`src/rtl/div_scheduler_pkg.sv`:
```
// Shared types and helpers for the divider scheduler.
//   div_op_t          : RISC-V divide/remainder operation encoding
//   div_sched_state_t : scheduler FSM states
//   is_neg / negate   : two's-complement helpers at XLEN width
package div_scheduler_pkg;

    localparam int XLEN = 32;

    typedef enum logic [1:0] {
        DIV  = 2'd0,
        DIVU = 2'd1,
        REM  = 2'd2,
        REMU = 2'd3
    } div_op_t;

    typedef enum logic [1:0] {
        IDLE = 2'd0,
        BUSY = 2'd1,
        DONE = 2'd2
    } div_sched_state_t;

    function automatic logic is_neg(input logic [XLEN-1:0] x);
        return x[XLEN-1];
    endfunction

    function automatic logic [XLEN-1:0] negate(input logic [XLEN-1:0] x);
        return (~x) + {{(XLEN-1){1'b0}}, 1'b1};
    endfunction

endpackage

```
`src/rtl/div_scheduler_rr_arbiter.sv`:
```
// Round-robin picker over `size` requesters.
//   clk, rst : clock, synchronous active-high reset (pointer -> 0)
//   req      : request vector
//   advance  : the current pick is taken; move the pointer past it
//   grant    : one-hot pick (combinational), first set bit at/after pointer
module rr_arbiter #(
    parameter int size = 15
) (
    input  logic            clk,
    input  logic            rst,
    input  logic [size-1:0] req,
    input  logic            advance,
    output logic [size-1:0] grant
);

    localparam int PTR_W = (size > 1) ? $clog2(size) : 1;
    localparam logic [PTR_W:0] SIZE_W = (PTR_W+1)'(size);

    logic [PTR_W-1:0] ptr_q, ptr_d;
    logic [PTR_W:0]   idx_w;
    logic [PTR_W:0]   nxt_w;
    logic             found;

    always_ff @(posedge clk) begin
        if (rst) begin
            ptr_q <= '0;
        end else begin
            ptr_q <= ptr_d;
        end
    end

    // Scan from the pointer, wrapping modulo size; first hit wins.
    always_comb begin
        grant = '0;
        found = 1'b0;
        idx_w = '0;
        nxt_w = '0;
        for (int k = 0; k < size; k++) begin
            idx_w = {1'b0, ptr_q} + (PTR_W+1)'(k);
            if (idx_w >= SIZE_W) begin
                idx_w = idx_w - SIZE_W;
            end
            if (!found && req[idx_w[PTR_W-1:0]]) begin
                found = 1'b1;
                grant[idx_w[PTR_W-1:0]] = 1'b1;
                nxt_w = (idx_w + 1'b1 == SIZE_W) ? '0 : idx_w + 1'b1;
            end
        end
        ptr_d = ptr_q;
        if (advance && found) begin
            ptr_d = nxt_w[PTR_W-1:0];
        end
    end

endmodule

```
`src/rtl/div_scheduler.sv`:
```
// Shares one unsigned iterative divider among `size` requesters and wraps
// it with RISC-V DIV/DIVU/REM/REMU sign, divide-by-zero and overflow rules.
//   req_*          : per-entry request (valid, op, dividend, divisor, tag)
//   grant          : one-hot accept pulse, only in IDLE
//   div_valid/a/b  : start/hold and unsigned operands to the divider
//   div_quo/rem/rdy: divider result
//   out_valid/data/tag : one-cycle result broadcast
//   flush          : abandon the in-flight operation, keep the RR pointer
module div_scheduler
    import div_scheduler_pkg::*;
#(
    parameter int size      = 15,
    parameter int width     = 32,
    parameter int tag_width = 4
) (
    input  logic                                 clk,
    input  logic                                 rst,
    input  logic                                 flush,
    input  logic    [size-1:0]                   req_valid,
    input  div_op_t [size-1:0]                   req_op,
    input  logic    [size-1:0][width-1:0]        req_r1,
    input  logic    [size-1:0][width-1:0]        req_r2,
    input  logic    [size-1:0][tag_width-1:0]    req_tag,
    output logic    [size-1:0]                   grant,
    output logic                                 div_valid,
    output logic    [width-1:0]                  div_a,
    output logic    [width-1:0]                  div_b,
    input  logic    [width-1:0]                  div_quo,
    input  logic    [width-1:0]                  div_rem,
    input  logic                                 div_rdy,
    output logic                                 out_valid,
    output logic    [width-1:0]                  out_data,
    output logic    [tag_width-1:0]              out_tag
);

    localparam logic [width-1:0] INT_MIN = {1'b1, {(width-1){1'b0}}};

    div_sched_state_t     state_q, state_d;
    div_op_t              op_q, op_d;
    logic [tag_width-1:0] tag_q, tag_d;
    logic                 neg_quo_q, neg_quo_d;
    logic                 neg_rem_q, neg_rem_d;
    logic [width-1:0]     a_q, a_d;
    logic [width-1:0]     b_q, b_d;
    logic [width-1:0]     out_data_q, out_data_d;

    logic [size-1:0]      arb_grant;
    logic                 take;
    logic                 any_req;
    div_op_t              sel_op;
    logic [width-1:0]     sel_r1, sel_r2;
    logic [tag_width-1:0] sel_tag;
    logic                 sel_signed, sel_is_rem, sel_sa, sel_sb;

    // A grant is only possible in IDLE and never during flush or reset.
    assign take    = (state_q == IDLE) && !flush && !rst;
    assign any_req = |req_valid;

    rr_arbiter #(.size(size)) u_arb (
        .clk     (clk),
        .rst     (rst),
        .req     (req_valid),
        .advance (take),
        .grant   (arb_grant)
    );

    // State register
    always_ff @(posedge clk) begin
        if (rst) begin
            state_q    <= IDLE;
            op_q       <= DIV;
            tag_q      <= '0;
            neg_quo_q  <= 1'b0;
            neg_rem_q  <= 1'b0;
            a_q        <= '0;
            b_q        <= '0;
            out_data_q <= '0;
        end else begin
            state_q    <= state_d;
            op_q       <= op_d;
            tag_q      <= tag_d;
            neg_quo_q  <= neg_quo_d;
            neg_rem_q  <= neg_rem_d;
            a_q        <= a_d;
            b_q        <= b_d;
            out_data_q <= out_data_d;
        end
    end

    // One-hot grant to operand mux.
    always_comb begin
        sel_op  = DIV;
        sel_r1  = '0;
        sel_r2  = '0;
        sel_tag = '0;
        for (int i = 0; i < size; i++) begin
            if (arb_grant[i]) begin
                sel_op  = req_op[i];
                sel_r1  = req_r1[i];
                sel_r2  = req_r2[i];
                sel_tag = req_tag[i];
            end
        end
        sel_signed = (sel_op == DIV) || (sel_op == REM);
        sel_is_rem = (sel_op == REM) || (sel_op == REMU);
        sel_sa     = sel_signed && is_neg(sel_r1);
        sel_sb     = sel_signed && is_neg(sel_r2);
    end

    // Next state and latched operands
    always_comb begin
        state_d    = state_q;
        op_d       = op_q;
        tag_d      = tag_q;
        neg_quo_d  = neg_quo_q;
        neg_rem_d  = neg_rem_q;
        a_d        = a_q;
        b_d        = b_q;
        out_data_d = out_data_q;
        case (state_q)
            IDLE: begin
                if (take && any_req) begin
                    op_d      = sel_op;
                    tag_d     = sel_tag;
                    neg_quo_d = sel_sa ^ sel_sb;
                    neg_rem_d = sel_sa;
                    a_d       = sel_sa ? negate(sel_r1) : sel_r1;
                    b_d       = sel_sb ? negate(sel_r2) : sel_r2;
                    // Results the divider cannot give directly are resolved here.
                    if (sel_r2 == '0) begin
                        out_data_d = sel_is_rem ? sel_r1 : '1;
                        state_d    = DONE;
                    end else if (sel_signed && sel_r1 == INT_MIN && sel_r2 == '1) begin
                        out_data_d = sel_is_rem ? '0 : INT_MIN;
                        state_d    = DONE;
                    end else begin
                        state_d    = BUSY;
                    end
                end
            end
            BUSY: begin
                if (flush) begin
                    state_d = IDLE;
                end else if (div_rdy) begin
                    case (op_q)
                        DIV:     out_data_d = neg_quo_q ? negate(div_quo) : div_quo;
                        REM:     out_data_d = neg_rem_q ? negate(div_rem) : div_rem;
                        DIVU:    out_data_d = div_quo;
                        default: out_data_d = div_rem;
                    endcase
                    state_d = DONE;
                end
            end
            DONE:    state_d = IDLE;
            default: state_d = IDLE;
        endcase
    end

    // Outputs
    always_comb begin
        grant     = take ? arb_grant : '0;
        div_valid = (state_q == BUSY);
        div_a     = a_q;
        div_b     = b_q;
        out_valid = (state_q == DONE) && !flush && !rst;
        out_data  = out_data_q;
        out_tag   = tag_q;
    end

endmodule
```
`config.mk`:
```
export PLATFORM = asap7
export DESIGN_NAME = div_scheduler
export DESIGN_NICKNAME = d
export VERILOG_FILES = /design/src/rtl/div_scheduler_pkg.sv /design/src/rtl/div_scheduler_rr_arbiter.sv /design/src/rtl/div_scheduler.sv
export SDC_FILE = /design/constraint.sdc
export NUM_CORES = 1
export LEC_CHECK = 0
export ABC_AREA = 1
export BUFFER_PORTS_ARGS = -buffer_cell BUFx4_ASAP7_75t_R
export CORE_AREA = 1 1 42.2 42.4
export CORNER = BC
export DETAILED_ROUTE_END_ITERATION = 7
export DIE_AREA = 0 0 43.2 43.4
export SYNTH_ARGS = -nofsm -noshare
export SYNTH_HDL_FRONTEND = slang
export SYNTH_SLANG_ARGS = --single-unit
```
`constraint.sdc`:
```
# times in ps, capacitances in fF
create_clock -name clk -period 850 [get_ports clk]
set_input_delay 42.5 -clock clk [delete_from_list [all_inputs] [get_ports clk]]
set_output_delay 42.5 -clock clk [all_outputs]
set_load 10 [all_outputs]
```
==> results of run 1 <==
[cells in the mapped netlist]
library cell	count	share of area
AND2x2	142	0.027
AND2x4	5	0.0016
AND3x1	79	0.015
AND4x1	5	0.0011
AND5x1	5	0.0013
AO21x1	221	0.042
AO221x1	45	0.014
AO22x1	19	0.0054
AO32x1	12	0.0030
AOI211x1	5	0.0019
AOI21x1	145	0.037
AOI221x1	8	0.0035
AOI22x1	44	0.014
BUFx2	196	0.031
BUFx3	80	0.015
BUFx4f	13	0.0033
BUFx6f	11	0.0035
DFFHQNx1	110	0.070
INVx1	573	0.054
INVx2	15	0.0019
INVx3	1	0.00016
INVx4	1	0.00019
NAND2x1	767	0.15
NAND2x2	17	0.0054
NAND3x1	112	0.039
NAND3x2	4	0.0025
NOR2x1	626	0.12
NOR2x2	22	0.0070
NOR3x1	56	0.019
NOR3x2	2	0.0013
OA211x2	7	0.0018
OA21x2	231	0.051
OA22x2	1	0.00032
OAI21x1	863	0.22
OAI22x1	39	0.012
OR2x2	6	0.0011
OR3x1	21	0.0040
OR4x1	12	0.0027
OR5x1	4	0.0010
XNOR2x2	9	0.0031
XOR2x2	56	0.019
[critical path: cells and delay by family, from the launching register on]
family	cells	cell delay [ps]
AO/OA/AOI/OAI	6	152
buffers and inverters	7	144
flip-flops	1	46
AND/OR/NAND/NOR	22	365
[path summary, 6_finish.rpt]
kind / startpoint / end / slack (ps) / cells after the start
max: u_arb.ptr_q[1] / out_data[14] / 2 / 35
min: req_tag[42] / out_tag[2] / 26 / 4
max reg2reg: u_arb.ptr_q[1] / out_data[14] / 2 / 35
min reg2reg: out_tag[0] / out_tag[0] / 43 / 1
[through the flow]
step	std cells	area, µm²	hold WS (ps)
after floorplan	4590	461.0	40.73
after global placement	6088	593.5	42.43
after detailed placement	6088	593.5	42.48
after CTS	6111	597.4	24.29
after global routing	6169	603.8	23.92
final	6169	603.8	26.47
[logic make-up after synthesis]
family / count (synthesis)
buffers and inverters: 890
and+or+nand+nor: 1885
AOI/OAI and AO/OA: 1640
xor gates and xnor gates: 65
DFF: 110
[flip-flops by register name (all words and copies together) (netlist names)]
name,count
div_b,32
u_arb.ptr_q,4
out_data,32
neg_rem_q,1
out_tag,4
state_q,2
div_a,32
neg_quo_q,1
op_q,2
[final cells by class]
cell class              count  area [µm²]  share of cell area
multi-input cells        3592       381.3              0.6315
repair buffers           1479       150.3              0.2489
flip-flops and latches    110       32.08             0.05312
inverters                 590       26.23             0.04344
well taps                 383       11.17             0.01850
clock buffers              11       2.085            0.003453
clock inverters             4      0.6561            0.001087
[routing by layer]
layer | vias up | global-route usage | share of wire
M3 | 5352 | 0.3179 | 0.42
M2 | 27481 | 0.3436 | 0.31
M4 | 1069 | 0.1136 | 0.18
M7 | - | 0.0003509 | 0.00024
M5 | 46 | 0.09849 | 0.095
M6 | 12 | 0.006884 | 0.0043
M1 | 17467 | - | -
[repair_timing]
| action | in CTS | in global routing |
|---|---|---|
| gates cloned | 0 | 3 |
| pin swaps | 4 | 15 |
| endpoints found under the setup margin | 37 | 69 |
| gates resized for setup | 8 | 24 |
| setup buffers | 8 | 55 |
[power groups by stage]
stage               clock (W)  combinational (W)  sequential, W
finish               0.000149            0.00275       0.000243
global route         0.000155            0.00281       0.000244
CTS                  0.000150            0.00269       0.000243
detailed placement          0            0.00269       0.000250
global placement            0            0.00268       0.000250
floorplan                   0            0.00197       0.000247
==> results.cfg, run 1 <==
[synthesis]
synth_compound_area_frac = 0.4046
synth_nets = 5723
synth_comb_area_leader = compound AO/OA/AOI/OAI gates
synth_xor_area_frac = 0.02262
avgSynthCellArea_um2 = 0.1004
ys_seq_area_frac = 0.06959
synth.distinct_cells = 41
synth_seq_cells = 110
ys.warnings.count = 1
synth_cells = 4590
synth-adder-area-share = 0
synthSimpleGateAreaFrac = 0.3936
netlist_area_um2 = 461.0

[clocking]
clock_tree.buffer_depth = 2
cts_made_buffers = 9
cts_hold_buf = 0
clkLatencyLatePin_ps = 47
root_buffer = BUFx8
cts_sinks = 110
cts.clk_slew.worst_paths_ps = 19
htreeDepth = 3
cts_tree = done

[timing]
tns_ps = 0
fin_ws_ps = 1.652
hold_viol = 0
worstMarginPinSlew_ps = 307.2
drv_slew = 0
maxSlewHeadroom = 0.03987
setup_viol = 0
timing.final.crit_share = 0.9981
skew_ps = 3.472
layout_min_cycle_time_ps = 848.3
fmax_mhz = 1179

[critical_path]
cp_max_fo = 42
slowest_stage = DFFHQNx1
worst_ep_arrival_time_ps = 894
max_stage_delay_ps = 46
required_ps = 896
path_class = register to register
startpoint_type = register
crit_path_end_kind = register
cp_common_cell = NOR2x1

[grt]
track_usage = 0.1767
overflow = 0
grt_pass1_wl_um = 36810
grt_start_max_net_pins = 57
grt_pass1_vias = 43466

[placement]
place_ws_ps = -35.43
dp_hpwl_um = 24530
place_congestion = 0.6928
portBuffers = 1249

[cells_and_area]
final_common_cell = BUFx4
area_delta_synth_final_pct = 31.00
post-route-util = 0.3552
final_cell_mix = BUFx4, OAI21x1, NAND2x1
nFillCells = 8711
drive_gt1_frac = 0.3538
diodes = 0
nets = 6915

[floorplan]
start_util = 0.2712
die_w_um = 43.20
die_area_um2 = 1875
rows = 153
die_h_um = 43.40
ios = 1250
core_um2 = 1700

[routing]
drt_drc_violations_left = 0
routed_via_density = 8.336
antenna_left = 0
avgRoutedWirePerCell_um = 4.706
routed_wl_um = 29030
num_vias = 51427
wl_m2_um = 8868
wl_m3_um = 12170
firstDrtPassIters = 4
drtIter0Drc = 807
dr_wl_m4_um = 5088

[power]
power_leakage_nw = 430.0
combPwrFrac = 0.875
ir_worst_vdd_v = 0.001965
power.density_nw_per_um2 = 5203
power.total_w = 0.003142
sw_frac_of_total = 0.5475
pwr-share-clk = 0.047
intPower_w = 0.001421
pwr-share-seq = 0.077
p_sw_w = 0.001720

[outcome]
status = finished, final reports clean

[worst_hold_path]
hold_class = input port to register

[run]
drv_cap = 0
Note: power is estimated with default switching activity, not from simulation.
==> inputs of run 2 (changes only) <==
==> constraint.sdc (replaced) <==
# times in ps, capacitances in fF
create_clock -name clk -period 880 [get_ports clk]
set_input_delay 44 -clock clk [delete_from_list [all_inputs] [get_ports clk]]
set_output_delay 44 -clock clk [all_outputs]
set_load 10 [all_outputs]
==> results.cfg, run 2 (same netlist as run 1, synthesis figures left out) <==
[outcome]
status = finished, final reports clean

[clocking]
cts_tree = done
clock_tree.buffer_depth = 2
htreeDepth = 3
cts.clk_slew.worst_paths_ps = 19
clkLatencyLatePin_ps = 49
root_buffer = BUFx8
cts_made_buffers = 9
cts_sinks = 110

[floorplan]
die_h_um = 43.40
ios = 1250
die_w_um = 43.20
rows = 153
start_util = 0.2712
core_um2 = 1700
die_area_um2 = 1875

[placement]
place_ws_ps = 5.691
place_area_um2 = 592.3
place_congestion = 0.6793
dp_hpwl_um = 24760
portBuffers = 1249

[critical_path]
path_depth = 29
path_class = register to register
crit_path_end_kind = register
max_stage_delay_ps = 56
cp_max_fo = 37
cp_num_buf_inv = 6
path_delay_family = simple AND/OR/NAND/NOR gates
startpoint_type = register
slowest_stage = DFFHQNx2
r2r_cells = 29
required_ps = 921
worst_ep_arrival_time_ps = 914

[timing]
drv_slew = 0
setup_viol = 0
hold_viol = 0
fmax_mhz = 1146
worstMarginPinSlew_ps = 309.8
timing.final.crit_share = 0.9913
maxSlewHeadroom = 0.03200
layout_min_cycle_time_ps = 872.4
skew_ps = 4.975
fin_ws_ps = 7.628
whs_ps = 29.71

[routing]
routed_wl_um = 29170
avgRoutedWirePerCell_um = 4.758
drtIter0Drc = 843
routed_via_density = 8.367
num_vias = 51300
antenna_left = 0
drt_drc_violations_left = 0
firstDrtPassIters = 5

[cells_and_area]
diodes = 0
stdcell_area_um2 = 599.7
final_cell_mix = BUFx4, OAI21x1, NAND2x1
drive_gt1_frac = 0.3493
final_common_cell = BUFx4
area_delta_synth_final_pct = 30.11
nets = 6876
post-route-util = 0.3528

[grt]
grt_pass1_vias = 43318
grt_start_max_net_pins = 46
overflow = 0
grt_pass1_wl_um = 36960
track_usage = 0.1778

[worst_hold_path]
hold_class = input port to register
min_path_cells = 4

[power]
power_leakage_nw = 424.3
ir_worst_vdd_v = 0.001796
power.density_nw_per_um2 = 5035

[run]
drv_cap = 0
## run 2: cell count changes in the layout (fill, tap and decap cells not counted), sizes merged
cell and change:
BUF -38, CKINVDC +2, NOR2 -2
## run 2: path summary, 6_finish.rpt
| path | startpoint | to | slack (ps) |
|---|---|---|---|
| setup / recovery | u_arb.ptr_q[3] | div_b[11] | 8 |
| hold / removal | req_tag[42] | out_tag[2] | 30 |
| setup reg to reg | u_arb.ptr_q[3] | div_b[11] | 8 |
| hold reg to reg | out_tag[0] | out_tag[0] | 43 |
## run 2: worst register-to-register path: cells and delay by family, from the launching register on
kind / cells / stage delay [ps]
buffers and inverters: 6 / 160
XOR/XNOR: 1 / 27
AO/OA/AOI/OAI: 8 / 273
AND/OR/NAND/NOR: 14 / 349
flip-flops: 1 / 56
## run 2: per-stage QoR
stage / power [W] / std cells / TNS [ps]
finish: 0.003020 / 6131 / 0
global route: 0.003083 / 6131 / -0.3356
CTS: 0.002977 / 6094 / 0
detailed placement: 0.002837 / 6078 / 0
global placement: 0.002834 / 6078 / 0
floorplan: 0.002146 / 4590 / 0
## run 2: what timing repair did
item,4_1_cts,5_1_grt
setup endpoints to repair,0,71
gates resized for setup,0,23
hold buffers,0,0
setup buffers,0,37
## run 2: power by group
part           switching, W  internal (W)  total (W)
sequential        0.0000102      0.000223   0.000234
combinational       0.00158       0.00107    0.00265
clock             0.0000856     0.0000550   0.000141
total               0.00167       0.00135    0.00302
## run 2: final cells by class
cell class	count	area [µm²]
inverters	590	26.20
well taps	383	11.17
repair buffers	1442	146.3
flip-flops and latches	110	32.12
multi-input cells	3590	381.0
fillers	8813	1100
clock inverters	6	1.312
clock buffers	10	1.648
## run 2: routing by layer
metal  routed length [µm]  vias up  part of all wire  global-route usage
M1                      -    17388                 -                   -
M2                   8980    27506              0.31              0.3506
M3                  11990     5290              0.41              0.3124
M4                   5134     1060              0.18              0.1116
M5                   2941       44              0.10              0.1069
M6                    120       12            0.0041            0.006423
M7                      5        -           0.00017                   0
